### src/rtl/eth_pcs_blk_lock_if.sv
// Gearbox-to-block-lock sideband: per-block sync header in, lock/slip/invalid status out.
interface eth_pcs_blk_lock_if #(
  parameter int W_SYNC = 2
);
  logic              i_clk_en;
  logic              i_grbx_hdr_valid;
  logic [W_SYNC-1:0] i_grbx_hdr;
  logic              o_blk_lock;
  logic              o_slip;
  logic              o_sh_invalid;
  logic [15:0]       o_slip_cnt;

  modport master (
    output i_clk_en, i_grbx_hdr_valid, i_grbx_hdr,
    input  o_blk_lock, o_slip, o_sh_invalid, o_slip_cnt
  );

  modport slave (
    input  i_clk_en, i_grbx_hdr_valid, i_grbx_hdr,
    output o_blk_lock, o_slip, o_sh_invalid, o_slip_cnt
  );
endinterface

### src/rtl/eth_pcs_blk_lock.sv
// 10GBASE-R 64b/66b block-lock FSM: slips the gearbox until sync headers align.
// Optional saturating slip counter enabled by ETH_PCS_BLK_LOCK_STATS_EN.
module eth_pcs_blk_lock #(
  parameter int W_SYNC           = 2,
  parameter int N_SH_WINDOW      = 64,
  parameter int N_SH_INVALID_MAX = 16,
  parameter int N_SLIP_WAIT      = 2
) (
  input  logic               i_clk,
  input  logic               i_reset_n,
  eth_pcs_blk_lock_if.slave  bus
);
  localparam logic [W_SYNC-1:0] SYNC_DATA = W_SYNC'(2'b01);
  localparam logic [W_SYNC-1:0] SYNC_CTRL = W_SYNC'(2'b10);
  localparam int                W_WAIT    = (N_SLIP_WAIT > 1) ? $clog2(N_SLIP_WAIT) : 1;
  localparam logic [6:0]        WIN_END   = 7'(N_SH_WINDOW);
  localparam logic [4:0]        INV_MAX   = 5'(N_SH_INVALID_MAX);
  localparam logic [W_WAIT-1:0] WAIT_LAST = W_WAIT'(N_SLIP_WAIT - 1);

  typedef enum logic {TEST_SH, SLIP_WAIT} state_t;

  state_t            state_q, state_d;
  logic [6:0]        sh_cnt_q, sh_cnt_d, sh_cnt_inc;
  logic [4:0]        inv_cnt_q, inv_cnt_d, inv_cnt_inc;
  logic [W_WAIT-1:0] wait_q, wait_d;
  logic              lock_q, lock_d;
  logic              slip_q, slip_d;
  logic              shinv_q, shinv_d;
  logic              acc, sh_bad;

  assign acc         = bus.i_clk_en && bus.i_grbx_hdr_valid;
  assign sh_bad      = !(bus.i_grbx_hdr == SYNC_DATA || bus.i_grbx_hdr == SYNC_CTRL);
  assign sh_cnt_inc  = sh_cnt_q + 7'd1;
  assign inv_cnt_inc = inv_cnt_q + {4'd0, sh_bad};

  always_ff @(posedge i_clk or negedge i_reset_n) begin
    if (!i_reset_n) begin
      state_q   <= TEST_SH;
      sh_cnt_q  <= '0;
      inv_cnt_q <= '0;
      wait_q    <= '0;
      lock_q    <= 1'b0;
      slip_q    <= 1'b0;
      shinv_q   <= 1'b0;
    end else begin
      state_q   <= state_d;
      sh_cnt_q  <= sh_cnt_d;
      inv_cnt_q <= inv_cnt_d;
      wait_q    <= wait_d;
      lock_q    <= lock_d;
      slip_q    <= slip_d;
      shinv_q   <= shinv_d;
    end
  end

  always_comb begin
    state_d   = state_q;
    sh_cnt_d  = sh_cnt_q;
    inv_cnt_d = inv_cnt_q;
    wait_d    = wait_q;
    lock_d    = lock_q;
    slip_d    = 1'b0;
    shinv_d   = 1'b0;
    if (acc) begin
      unique case (state_q)
        TEST_SH: begin
          shinv_d = sh_bad;
          // Slip decision outranks the window-end rules on the same header.
          if (sh_bad && (inv_cnt_inc == INV_MAX || !lock_q)) begin
            lock_d  = 1'b0;
            slip_d  = 1'b1;
            wait_d  = '0;
            state_d = SLIP_WAIT;
          end else if (sh_cnt_inc == WIN_END) begin
            if (inv_cnt_inc == 5'd0) lock_d = 1'b1;
            sh_cnt_d  = '0;
            inv_cnt_d = '0;
          end else begin
            sh_cnt_d  = sh_cnt_inc;
            inv_cnt_d = inv_cnt_inc;
          end
        end
        SLIP_WAIT: begin
          if (wait_q == WAIT_LAST) begin
            sh_cnt_d  = '0;
            inv_cnt_d = '0;
            state_d   = TEST_SH;
          end else begin
            wait_d = wait_q + W_WAIT'(1);
          end
        end
        default: state_d = TEST_SH;
      endcase
    end
  end

  assign bus.o_blk_lock   = lock_q;
  assign bus.o_slip       = slip_q;
  assign bus.o_sh_invalid = shinv_q;

`ifdef ETH_PCS_BLK_LOCK_STATS_EN
  logic [15:0] slip_cnt_q;
  always_ff @(posedge i_clk or negedge i_reset_n) begin
    if (!i_reset_n)                             slip_cnt_q <= '0;
    else if (slip_d && slip_cnt_q != 16'hFFFF) slip_cnt_q <= slip_cnt_q + 16'd1;
  end
  assign bus.o_slip_cnt = slip_cnt_q;
`else
  assign bus.o_slip_cnt = '0;
`endif
endmodule

### src/flat_wrapper.sv
// flat-port wrapper written by rule: the top's interface ports become plain ports
module eth_pcs_blk_lock_flat 
#(
  parameter int W_SYNC           = 2,
  parameter int N_SH_WINDOW      = 64,
  parameter int N_SH_INVALID_MAX = 16,
  parameter int N_SLIP_WAIT      = 2
)
  (i_clk, i_reset_n, bus_i_clk_en, bus_i_grbx_hdr_valid, bus_i_grbx_hdr, bus_o_blk_lock, bus_o_slip, bus_o_sh_invalid, bus_o_slip_cnt);
  eth_pcs_blk_lock_if #(.W_SYNC(W_SYNC)) bus_i ();
  input  logic i_clk;
  input  logic i_reset_n;
  input wire logic [$bits(bus_i.i_clk_en)-1:0] bus_i_clk_en;
  input wire logic [$bits(bus_i.i_grbx_hdr_valid)-1:0] bus_i_grbx_hdr_valid;
  input wire logic [$bits(bus_i.i_grbx_hdr)-1:0] bus_i_grbx_hdr;
  output wire logic [$bits(bus_i.o_blk_lock)-1:0] bus_o_blk_lock;
  output wire logic [$bits(bus_i.o_slip)-1:0] bus_o_slip;
  output wire logic [$bits(bus_i.o_sh_invalid)-1:0] bus_o_sh_invalid;
  output wire logic [$bits(bus_i.o_slip_cnt)-1:0] bus_o_slip_cnt;
  assign bus_i.i_clk_en = bus_i_clk_en;
  assign bus_i.i_grbx_hdr_valid = bus_i_grbx_hdr_valid;
  assign bus_i.i_grbx_hdr = bus_i_grbx_hdr;
  assign bus_o_blk_lock = bus_i.o_blk_lock;
  assign bus_o_slip = bus_i.o_slip;
  assign bus_o_sh_invalid = bus_i.o_sh_invalid;
  assign bus_o_slip_cnt = bus_i.o_slip_cnt;
  eth_pcs_blk_lock #(.W_SYNC(W_SYNC), .N_SH_WINDOW(N_SH_WINDOW), .N_SH_INVALID_MAX(N_SH_INVALID_MAX), .N_SLIP_WAIT(N_SLIP_WAIT)) u_core (.i_clk(i_clk), .i_reset_n(i_reset_n), .bus(bus_i));
endmodule
### config.mk
export PLATFORM = ihp-sg13g2
export DESIGN_NAME = eth_pcs_blk_lock_flat
export DESIGN_NICKNAME = d
export VERILOG_FILES = /design/src/rtl/eth_pcs_blk_lock_if.sv /design/src/rtl/eth_pcs_blk_lock.sv /design/src/flat_wrapper.sv
export SDC_FILE = /design/constraint.sdc
export NUM_CORES = 1
export LEC_CHECK = 0
export BUFFER_PORTS_ARGS = -buffer_cell sg13g2_buf_2
export CAP_MARGIN = 10
export CORE_MARGIN = 20
export CORE_UTILIZATION = 40
export CTS_CLUSTER_SIZE = 8
export DETAILED_ROUTE_END_ITERATION = 6
export GPL_ROUTABILITY_DRIVEN = 0
export GPL_TIMING_DRIVEN = 0
export PLACE_DENSITY = 0.61
export SLEW_MARGIN = 30
export SYNTH_ARGS = -nofsm -noshare
export SYNTH_HDL_FRONTEND = slang
export SYNTH_SLANG_ARGS = --single-unit
### constraint.sdc
create_clock -name i_clk -period 1.7 [get_ports i_clk]
set_clock_uncertainty 0.2 [all_clocks]
set_input_delay 0.085 -clock i_clk [delete_from_list [all_inputs] [get_ports i_clk]]
set_output_delay 0.085 -clock i_clk [all_outputs]
set_load 0.01 [all_outputs]
Yosys cells after proc, flatten, opt, wreduce, memory -nomap -nowiden. Index checks and enable logic that the tools add are counted.

Bits in registers: 17. Bits of input ports: 6. Output and inout bits: 19. Word-level logic and storage cells: 51.

$add $sub $neg: 3. Equality and inequality tests: 7. Muxes and demuxes: 21. Bitwise gates (word level): 1. Reduce and logical (&&, ||, !) cells: 12.

Operators by type and width (number): 7-bit 2-to-1 mux (3); 5-bit 2-to-1 mux (3); 7-bit case mux with 2 select lines (1); 1-bit 2-to-1 mux (11); 5-bit case mux with 2 select lines (1); 7-bit by 1-bit adder with 7-bit output (second input constant) (1); 7-bit equality test (second input constant) (1); 5-bit by 1-bit adder with 5-bit output (1); 5-bit equality test (second input constant) (1); 5-bit zero test (1); 2-bit inequality test (second input constant) (2); 1-bit case mux with 2 select lines (2); 4-bit AND reduction (1); 2-bit nonzero test (2); 3-bit AND reduction (1); 2-bit by 1-bit equality test with 1-bit output (second input constant) (1); 2-bit equality test (second input constant) (1); 1-bit logical AND (2); 1-bit zero test (2); 1-bit logical OR (2); 2-bit by 1-bit inequality test with 1-bit output (second input constant) (1); 2-bit AND reduction (1); 1-bit adder (second input constant) (1); 1-bit inverter (1).

Longest topological paths before layout. Gate-level depths: netlist (run 1).

Depth in word-level cells: 10. Depth in mapped cells: 6. Depth with buffers taken out: 5.

Least setup slack after synthesis (run 1). No wires, ideal clock.

Path type: flip-flop to flip-flop. Start point: register u_core.sh_cnt_q[0]. End point: register u_core.inv_cnt_q[3]. Arrival: 857 ps. Required time: 1378 ps. Slack: 521 ps. Stages on the path, launching flop included: 5. Clock period less this slack: 1179 ps. Path through: dfrbpq_1 nand4_1 o21ai_1 or2_2 o21ai_1.

Cells in the longest elaborated chain, start to end: 5.

RTL lines: from (decl) (line eth_pcs_blk_lock.sv:23) `logic [6:0] sh_cnt_q, sh_cnt_d, sh_cnt_inc;`; from (signal assigned) (line eth_pcs_blk_lock.sv:47) `sh_cnt_q <= sh_cnt_d;`; 7-bit by 1-bit adder with 7-bit output (line eth_pcs_blk_lock.sv:33) `assign sh_cnt_inc = sh_cnt_q + 7'd1;`; 7-bit equality test (line eth_pcs_blk_lock.sv:74) `end else if (sh_cnt_inc == WIN_END) begin`; 5-bit 2-to-1 mux (line eth_pcs_blk_lock.sv:74); 5-bit 2-to-1 mux (line eth_pcs_blk_lock.sv:69) `if (sh_bad && (inv_cnt_inc == INV_MAX || !lock_q)) begin`; 5-bit case mux with 2 select lines (line eth_pcs_blk_lock.sv:65) `unique case (state_q)`; to (signal assigned) (line eth_pcs_blk_lock.sv:48) `inv_cnt_q <= inv_cnt_d;`; to (decl) (line eth_pcs_blk_lock.sv:24) `logic [4:0] inv_cnt_q, inv_cnt_d, inv_cnt_inc;`.

No other way between the ends. The select of a mux whose other input is x is not followed. A chain may end at the register's enable or synchronous reset.

Final worst setup path (run 1).
Start point: register u_core.inv_cnt_q[1]. End point: register u_core.sh_cnt_q[1].

Cells in the longest elaborated chain, start to end: 6.

RTL lines: 5-bit by 1-bit adder with 5-bit output (line eth_pcs_blk_lock.sv:34) `assign inv_cnt_inc = inv_cnt_q + {4'd0, sh_bad};`; 5-bit equality test (line eth_pcs_blk_lock.sv:69); 1-bit logical OR (line eth_pcs_blk_lock.sv:69); 1-bit logical AND (line eth_pcs_blk_lock.sv:69); 2-bit inequality test (no source line); 3-bit AND reduction (no source line).

No other way between the ends.

==> results.json, run 1 <==
{
  "dp_slack_ps": 171,
  "critPathCaptureType": "register",
  "power_density_nw_per_um2": 418,
  "port_buffers": 8,
  "outcome": "finished clean",
  "worst_pin_slew_ps": 301,
  "fillers": 229,
  "wl_um": 3270,
  "syn_to_final_growth_pct": 21.4,
  "overflow": 0,
  "synth_cells": 117,
  "setup_violations": 0,
  "hp-start": "bus_i_grbx_hdr[0]",
  "grt_pass1_vias": 872,
  "die_h_um": 106,
  "drcViolationCount": 0,
  "cp-startpoint": "u_core.inv_cnt_q[1]$_DFFE_PN0P_",
  "slew_headroom": 0.880,
  "start_util": 0.438,
  "setup_ws_ps": 141,
  "cts_inserted_buffers": 5,
  "period_share": 0.917,
  "diodes": 0,
  "whs_ps": 45.9,
  "yosysTopAreaCellShare": 0.482,
  "min_path_type": "in2reg",
  "taps": 0,
  "dieWidth_um": 106,
  "coreArea_um2": 3950,
  "drive_above_1_share": 0.114,
  "grt_max_degree": 9,
  "synthTopCellsByArea": "dfrbpq_1, o21ai_1, buf_1",
  "startpoint_type": "register",
  "place_inst": 144,
  "drv_fanout": 0,
  "fmax_mhz": 642,
  "power_mw": 0.877,
  "nNetsFinal": 163,
  "die_area_um2": 11200,
  "r2r_start": "u_core.inv_cnt_q[1]$_DFFE_PN0P_",
  "crit_arrival_ps": 1430,
  "min_period_ps": 1560,
  "fin_cells": 158,
  "crit_required_ps": 1570,
  "cts_hold_buf": 6,
  "hold_viol_final": 0,
  "grt_use_total": 0.0457,
  "final.setup.tns_ps": 0,
  "synth_common_cells": "o21ai_1, dfrbpq_1, buf_1",
  "yosysTopAreaCell": "dfrbpq_1",
  "ys_types": 26,
  "cts_tree": "done",
  "maxCapViolations": 0,
  "final_max_slew_viol_count": 0,
  "yosys_warnings": 1,
  "post_cts_resize_count": 0,
  "synth_seq_cells": 17,
  "synth_most_common_cell": "o21ai_1",
  "antenna_left": 0,
  "ys_dominant_reg_cell": "dfrbpq_1",
  "yosysSeqAreaShare": 0.482,
  "ios": 25,
  "drt_iter0_markers": 27,
  "netlist_area_um2": 1730,
  "rsz0062_at_grt": "false",
  "row_count": 16,
  "vias": 830,
  "cts_max_level": 2,
  "clk_latency_ps": 190,
  "cp_max_fo": 8,
  "ir_drop_uv": 3870,
  "cts_num_sinks": 17,
  "leakage_nw": 124,
  "cts_root_buffer": "buf_2",
  "first_pass_iters": 3,
  "post-cts-setup-buffers": 0,
  "post_synth.cell_area_avg_um2": 14.8,
  "antenna_found_initial": 0,
  "hpwl_um": 2480,
  "clk_pin_slew_worst_paths_ps": 60,
  "wl_per_cell_um": 20.7,
  "crit_type": "reg2reg",
  "grt_pass1_wl_um": 5340,
  "avgViaCountPerCell": 5.25,
  "cts_buffer_depth": 2
}
==> critical path: stages, from the launching register on <==
cell and delay [ps]:
dfrbpq_1 250, nand3_1 150, o21ai_1 190, a21o_2 190, buf_4 110, buf_1 180, o21ai_1 120, o21ai_1 50
==> metrics by stage <==
stage | utilization | instance area, µm²
finish | 0.532 | 2100
detailed placement | 0.491 | 1940
CTS | 0.532 | 2100
global placement | 0.484 | 1910
global route | 0.532 | 2100
floorplan | - | 1840
==> power by group <==
part	internal, mW	switching (mW)	total, mW
registers	0.573	0.0239	0.596
clock network	0.0637	0.0949	0.159
logic	0.0558	0.0662	0.122
total	0.692	0.185	0.877
==> sequential cells by signal, summed over array words and instances, names as in the netlist <==
register                 count
u_core.bus.o_blk_lock        1
u_core.sh_cnt_q              7
u_core.inv_cnt_q             5
u_core.state_q               1
u_core.bus.o_slip            1
u_core.bus.o_sh_invalid      1
u_core.wait_q                1
==> layout make-up <==
cell class                      instances  area (µm²)  share of cell area
Timing Repair Buffer                   18         200              0.0951
Multi-Input combinational cell         74         711               0.339
Clock inverter                          3        16.3             0.00778
Sequential cell                        17         833               0.397
Buffer                                 18         140              0.0666
Clock buffer                            5        45.4              0.0216
Tie cell                               16         116              0.0553
Inverter                                7        38.1              0.0182
==> cell usage in the layout, fill, tap and decap left out <==
cell / Yosys / final
nand3_1: 3 / 3
nor3_1: 4 / 4
xnor2_1: 1 / 1
buf_1: 16 / 20
nor2_1: 7 / 7
xor2_1: 1 / 1
or2_1: 1 / 1
o21ai_1: 21 / 21
or4_1: 1 / 1
nand4_1: 2 / 2
nand3b_1: 4 / 4
nand2b_2: 1 / 1
dlygate4sd3_1: 0 / 6
a21o_1: 2 / 2
buf_2: 1 / 14
nor2b_1: 1 / 1
inv_1: 7 / 10
a221oi_1: 1 / 1
tielo: 1 / 16
a21oi_1: 7 / 7
nand2b_1: 7 / 7
and2_1: 4 / 4
dfrbpq_1: 17 / 17
nand2_1: 4 / 4
or2_2: 1 / 1
a21o_2: 1 / 1
buf_4: 1 / 1
==> layer usage <==
| layer | part of all wire | GRT usage | vias up | wire length (µm) |
|---|---|---|---|---|
| Metal5 | 0 | 0 | - | 0 |
| Metal3 | 0.48 | 0.0777 | 6 | 1560 |
| Metal4 | 0.0064 | 0 | 0 | 21 |
| Metal1 | - | - | 458 | - |
| Metal2 | 0.52 | 0.109 | 366 | 1690 |
==> final timing paths <==
path	end	slack (ps)	cells past startpoint
worst max-delay path	u_core.sh_cnt_q[1]$_DFFE_PN0P_	140	7
worst min-delay path	u_core.bus.o_sh_invalid$_DFF_PN0_	50	3
worst max register to register	u_core.sh_cnt_q[1]$_DFFE_PN0P_	140	7
worst min register to register	u_core.sh_cnt_q[6]$_DFFE_PN0P_	100	2
max in group asynchronous	u_core.inv_cnt_q[0]$_DFFE_PN0P_	770	3
min in group asynchronous	u_core.wait_q$_DFFE_PN0P_	240	2
==> logic make-up (layout without fill, tap and decap cells) <==
kind of cell,after synthesis,after routing,synth area share
other cells,1,16,0.00420
flops,17,17,0.482
buf+inv,25,51,0.103
simple gates,40,40,0.216
compound gates,32,32,0.178
xor+xnor,2,2,0.0168
Power figures use the tool's default switching activity.
==> inputs of run 2 (changes only) <==
--- a/config.mk
+++ b/config.mk
@@ -6,12 +6,11 @@
 export NUM_CORES = 1
 export LEC_CHECK = 0
 export BUFFER_PORTS_ARGS = -buffer_cell sg13g2_buf_2
-export CAP_MARGIN = 10
-export CORE_MARGIN = 20
+export CAP_MARGIN = 20
+export CORE_MARGIN = 22
 export CORE_UTILIZATION = 40
 export CTS_CLUSTER_SIZE = 8
 export DETAILED_ROUTE_END_ITERATION = 6
-export GPL_ROUTABILITY_DRIVEN = 0
 export GPL_TIMING_DRIVEN = 0
 export PLACE_DENSITY = 0.61
 export SLEW_MARGIN = 30
==> results.json, run 2 (synthesis results as in run 1) <==
{
  "outcome": "finished clean",
  "hpwl_um": 2450,
  "taps": 0,
  "cp_max_fo": 8,
  "drive_above_1_share": 0.114,
  "largest_registers": "u_core.sh_cnt_q (7), u_core.inv_cnt_q (5)",
  "final_cell_mix": "o21ai_1, buf_1, dfrbpq_1, tielo, buf_2",
  "rr_worst_depth": 7,
  "rsz0062_at_grt": "false",
  "whs_path_depth": 3,
  "startpoint_type": "register",
  "hold_end": "u_core.bus.o_sh_invalid$_DFF_PN0_",
  "ir_drop_uv": 3610,
  "place.gp.congestion": 0.525,
  "post_cts_resize_count": 0,
  "hp-start": "bus_i_grbx_hdr[0]",
  "critPathCaptureType": "register",
  "dieWidth_um": 110,
  "grt_max_degree": 9,
  "cts_inserted_buffers": 5,
  "setup_violations": 0,
  "postPlaceCellArea_um2": 1940,
  "period_share": 0.919,
  "slew_headroom": 0.877,
  "row_count": 17,
  "port_buffers": 8,
  "dp_slack_ps": 166,
  "crit_buf_inv": 2,
  "r2r_end": "u_core.sh_cnt_q[2]$_DFFE_PN0P_",
  "nNetsFinal": 163,
  "crit_type": "reg2reg",
  "largest_reg_flops": 7,
  "leakage_nw": 138,
  "grt_pass1_vias": 841,
  "antenna_left": 0,
  "clk_latency_ps": 200,
  "maxCapViolations": 0,
  "grt_use_total": 0.0402,
  "slowest_delay_ps": 260,
  "fmax_mhz": 640,
  "diodes": 0,
  "grt_pass1_wl_um": 5170,
  "hold_viol_final": 0,
  "mostFrequentLayoutCell": "o21ai_1",
  "coreArea_um2": 4190,
  "cp_common_cell": "o21ai_1",
  "cts_hold_buf": 6,
  "critPathTopFamily": "compound AO/OA/AOI/OAI gates",
  "cts_max_level": 2,
  "cts_tree": "done",
  "wl_per_cell_um": 20.4,
  "die_h_um": 110,
  "cts_root_buffer": "buf_2",
  "fillers": 258,
  "avgViaCountPerCell": 5.21,
  "post-cts-setup-buffers": 0,
  "cts_num_sinks": 17,
  "crit_required_ps": 1560,
  "die_area_um2": 12000,
  "power_density_nw_per_um2": 419,
  "min_period_ps": 1560,
  "syn_to_final_growth_pct": 21.4,
  "final_max_slew_viol_count": 0,
  "first_pass_iters": 4,
  "drcViolationCount": 0,
  "setup_ws_ps": 137,
  "start_util": 0.412,
  "crit_arrival_ps": 1420,
  "drv_fanout": 0,
  "regMostFlops": "u_core.sh_cnt_q",
  "min_path_type": "in2reg",
  "ios": 25,
  "vias": 823,
  "cts_buffer_depth": 2,
  "rrSetupSlack_ps": 140,
  "clk_pin_slew_worst_paths_ps": 60,
  "r2r_start": "u_core.inv_cnt_q[1]$_DFFE_PN0P_",
  "worst_pin_slew_ps": 308,
  "cpMaxStageDelayCell": "dfrbpq_1",
  "design_area_um2": 2100,
  "drt_iter0_markers": 23,
  "final.setup.tns_ps": 0,
  "path_cells": "nand3_1, o21ai_1, a21o_2, buf_4, buf_1, o21ai_1, o21ai_1",
  "overflow": 0,
  "wl_um": 3230,
  "antenna_found_initial": 0,
  "power_mw": 0.880
}
-- run 2: worst max path at each step --
stage | start | end | slack [ps] | cells past startpoint
2_1_floorplan | u_core.sh_cnt_q[0]$_DFFE_PN0P_ | u_core.inv_cnt_q[3]$_DFFE_PN0P_ | 520 | 4
3_3_place_gp | u_core.sh_cnt_q[0]$_DFFE_PN0P_ | u_core.inv_cnt_q[3]$_DFFE_PN0P_ | 340 | 4
3_5_place_dp | u_core.inv_cnt_q[1]$_DFFE_PN0P_ | u_core.sh_cnt_q[2]$_DFFE_PN0P_ | 170 | 7
4_1_cts | u_core.inv_cnt_q[1]$_DFFE_PN0P_ | u_core.sh_cnt_q[4]$_DFFE_PN0P_ | 130 | 7
5_1_grt | u_core.inv_cnt_q[1]$_DFFE_PN0P_ | u_core.sh_cnt_q[2]$_DFFE_PN0P_ | 4 | 7
6_report | u_core.inv_cnt_q[1]$_DFFE_PN0P_ | u_core.sh_cnt_q[2]$_DFFE_PN0P_ | 140 | 7
-- run 2: worst register-to-register path, stage delays in order, from the launching register on --
cell	delay (ps)
dfrbpq_1	260
nand3_1	150
o21ai_1	190
a21o_2	190
buf_4	110
buf_1	180
o21ai_1	110
o21ai_1	50
-- run 2: stage by stage --
| step | util | hold WS [ps] | cells |
|---|---|---|---|
| 2_1_floorplan | - | -18.0 | 132 |
| 3_5_place_dp | 0.462 | 62.2 | 144 |
| 3_3_place_gp | 0.455 | 78.0 | 140 |
| 5_1_grt | 0.500 | 49.0 | 158 |
| 6_report | 0.500 | 48.2 | 158 |
| 4_1_cts | 0.500 | 38.1 | 158 |
-- run 2: where the power goes --
group | total (mW) | switching, mW | internal [mW]
Clock | 0.160 | 0.0962 | 0.0638
Combinational | 0.123 | 0.0672 | 0.0558
Sequential | 0.596 | 0.0242 | 0.572
Total | 0.880 | 0.188 | 0.692
-- run 2: final cells by class --
class	instances	area, µm²	area share
Sequential cell	17	833	0.397
Multi-Input combinational cell	74	711	0.339
Timing Repair Buffer	18	200	0.0951
Buffer	18	140	0.0666
Tie cell	16	116	0.0553
Clock buffer	5	45.4	0.0216
Inverter	7	38.1	0.0182
Clock inverter	3	16.3	0.00778
-- run 2: per-layer routing --
layer	track usage	wire [µm]	part of all wire
Metal3	0.0672	1540	0.48
Metal4	0.000399	107	0.033
Metal2	0.0966	1580	0.49
Metal5	0	0	0
==> inputs of run 3 (changes only) <==
--- a/config.mk
+++ b/config.mk
@@ -7,12 +7,12 @@
 export LEC_CHECK = 0
 export BUFFER_PORTS_ARGS = -buffer_cell sg13g2_buf_2
 export CAP_MARGIN = 20
-export CORE_MARGIN = 22
-export CORE_UTILIZATION = 40
+export CORE_AREA = 22 22 85 88
 export CTS_CLUSTER_SIZE = 8
 export DETAILED_ROUTE_END_ITERATION = 6
+export DIE_AREA = 0 0 107 110
 export GPL_TIMING_DRIVEN = 0
-export PLACE_DENSITY = 0.61
+export PLACE_DENSITY = 0.66
 export SLEW_MARGIN = 30
 export SYNTH_ARGS = -nofsm -noshare
 export SYNTH_HDL_FRONTEND = slang
==> constraint.sdc (replaced) <==
create_clock -name i_clk -period 1.6 [get_ports i_clk]
set_clock_uncertainty 0.2 [all_clocks]
set_input_delay 0.08 -clock i_clk [delete_from_list [all_inputs] [get_ports i_clk]]
set_output_delay 0.08 -clock i_clk [all_outputs]
set_load 0.01 [all_outputs]
==> results.json, run 3 (synthesis results as in run 1) <==
{
  "outcome": "finished clean",
  "final_max_slew_viol_count": 0,
  "maxCapViolations": 0,
  "startpoint_type": "input pin",
  "hold_viol_final": 0,
  "coreArea_um2": 4040,
  "metal2Wirelength_um": 1580,
  "rr_worst_depth": 7,
  "ir_drop_uv": 2320,
  "cts_tree": "done",
  "grt_max_degree": 9,
  "p_int_mw": 0.735,
  "overflow": 0,
  "antenna_found_initial": 0,
  "cp_max_fo": 8,
  "path_cells": "dlygate4sd3_1, buf_2, xor2_1, nor2_1, a21o_2, buf_4, buf_2, o21ai_1, o21ai_1",
  "cpMaxStageDelayCell": "dlygate4sd3_1",
  "cts_max_level": 2,
  "taps": 0,
  "first_pass_iters": 4,
  "crit_type": "in2reg",
  "regMostFlops": "u_core.sh_cnt_q",
  "slew_headroom": 0.883,
  "hpwl_um": 2340,
  "r2r_end": "u_core.inv_cnt_q[1]$_DFFE_PN0P_",
  "slowest_delay_ps": 360,
  "whs_ps": 98.5,
  "cts_inserted_buffers": 5,
  "maxUsedRoutingLayer": "Metal4",
  "wl_um": 3110,
  "dieWidth_um": 107,
  "switchingPower_mw": 0.188,
  "antenna_left": 0,
  "multi_input_area_um2": 711,
  "vias": 819,
  "power_density_nw_per_um2": 438,
  "final_cell_mix": "o21ai_1, buf_1, dfrbpq_1, tielo, buf_2",
  "hp-start": "u_core.sh_cnt_q[6]$_DFFE_PN0P_",
  "largest_registers": "u_core.sh_cnt_q (7), u_core.inv_cnt_q (5)",
  "drcViolationCount": 0,
  "crit_required_ps": 1470,
  "die_h_um": 110,
  "diodes": 0,
  "setup_violations": 0,
  "crit_arrival_ps": 1360,
  "nNetsFinal": 164,
  "drv_fanout": 0,
  "wl_per_cell_um": 19.6,
  "drt_iter0_markers": 41,
  "rsz0062_at_grt": "false",
  "syn_to_final_growth_pct": 21.9,
  "cts_root_buffer": "buf_2",
  "mostFrequentLayoutCell": "o21ai_1",
  "grt_use_total": 0.0401,
  "fmax_mhz": 673,
  "cts_num_sinks": 17,
  "start_util": 0.428,
  "clk_latency_ps": 190,
  "ios": 25,
  "r2r_start": "u_core.inv_cnt_q[1]$_DFFE_PN0P_",
  "avgViaCountPerCell": 5.15,
  "die_area_um2": 11800,
  "final.setup.tns_ps": 0,
  "row_count": 17,
  "clk_pin_slew_worst_paths_ps": 50,
  "dr_wl_metal3_um": 1470,
  "leakage_nw": 129,
  "min_period_ps": 1490,
  "whs_path_depth": 2,
  "p_comb_frac": 0.140,
  "fillers": 241,
  "place.gp.congestion": 0.511,
  "min_path_type": "reg2reg",
  "largest_reg_flops": 7,
  "period_share": 0.929,
  "seq_area_um2": 833,
  "port_buffers": 8,
  "hold_end": "u_core.sh_cnt_q[6]$_DFFE_PN0P_",
  "drive_above_1_share": 0.119,
  "p_seq_frac": 0.686,
  "clockPowerShare": 0.174,
  "rrSetupSlack_ps": 150,
  "worst_pin_slew_ps": 294,
  "critPathCaptureType": "register",
  "netSwitchingFraction": 0.203,
  "wl_metal4_um": 66,
  "grt_pass1_wl_um": 4930,
  "grt_pass1_vias": 850,
  "cts_buffer_depth": 2
}
## run 3: repair_timing
| item | in CTS | in global routing |
|---|---|---|
| gates resized for setup | 0 | 1 |
| setup buffers | 0 | 1 |
| hold buffers | 6 | 0 |
| endpoints found under the hold margin | 6 | 0 |
| setup endpoints to repair | 0 | 8 |
## run 3: area by class of cell
class	instances	share of cell area
Inverter	7	0.0181
Multi-Input combinational cell	74	0.337
Buffer	18	0.0663
Tie cell	16	0.0551
Timing Repair Buffer	19	0.0990
Sequential cell	17	0.395
Clock buffer	5	0.0215
Clock inverter	3	0.00775
## run 3: critical path, delay by kind of cell
| family | cells | cell delay, ps |
|---|---|---|
| AOI/OAI and AO/OA | 3 | 360 |
| xor gates and xnor gates | 1 | 190 |
| buffers and inverters | 4 | 650 |
| and+or+nand+nor | 1 | 80 |
## run 3: worst max-delay path by stage
| stage | startpoint | slack (ps) | depth (start not counted) | to |
|---|---|---|---|---|
| floorplan | u_core.sh_cnt_q[0]$_DFFE_PN0P_ | 420 | 4 | u_core.inv_cnt_q[3]$_DFFE_PN0P_ |
| CTS | u_core.inv_cnt_q[1]$_DFFE_PN0P_ | 70 | 7 | u_core.inv_cnt_q[1]$_DFFE_PN0P_ |
| finish | bus_i_grbx_hdr[0] | 110 | 9 | u_core.inv_cnt_q[1]$_DFFE_PN0P_ |
| global placement | u_core.sh_cnt_q[0]$_DFFE_PN0P_ | 230 | 4 | u_core.inv_cnt_q[1]$_DFFE_PN0P_ |
| detailed placement | u_core.inv_cnt_q[1]$_DFFE_PN0P_ | 90 | 7 | u_core.sh_cnt_q[1]$_DFFE_PN0P_ |
| global route | u_core.inv_cnt_q[1]$_DFFE_PN0P_ | 4 | 7 | u_core.sh_cnt_q[2]$_DFFE_PN0P_ |
## run 3: metal layers
layer / GRT usage / vias to the layer above
Metal5: 0 / -
Metal4: 0 / 0
Metal3: 0.0659 / 14
Metal2: 0.0976 / 342
Metal1: - / 463
## run 3: power by group through the flow
| stage | sequential [mW] | combinational, mW | clock (mW) |
|---|---|---|---|
| after floorplan | 0.636 | 0.0873 | 0 |
| after global placement | 0.640 | 0.110 | 0 |
| after detailed placement | 0.643 | 0.115 | 0 |
| after CTS | 0.633 | 0.125 | 0.168 |
| after global routing | 0.636 | 0.145 | 0.182 |
| final | 0.633 | 0.129 | 0.161 |
## run 3: stage by stage
step / setup WS (ps) / power (mW) / cells / instance area, µm² / utilization
global placement: 235 / 0.750 / 140 / 1910 / 0.473
CTS: 65.4 / 0.926 / 158 / 2100 / 0.520
finish: 114 / 0.923 / 159 / 2110 / 0.522
global route: 3.99 / 0.963 / 159 / 2110 / 0.522
floorplan: 421 / 0.724 / 132 / 1840 / -
detailed placement: 91.3 / 0.758 / 144 / 1940 / 0.480
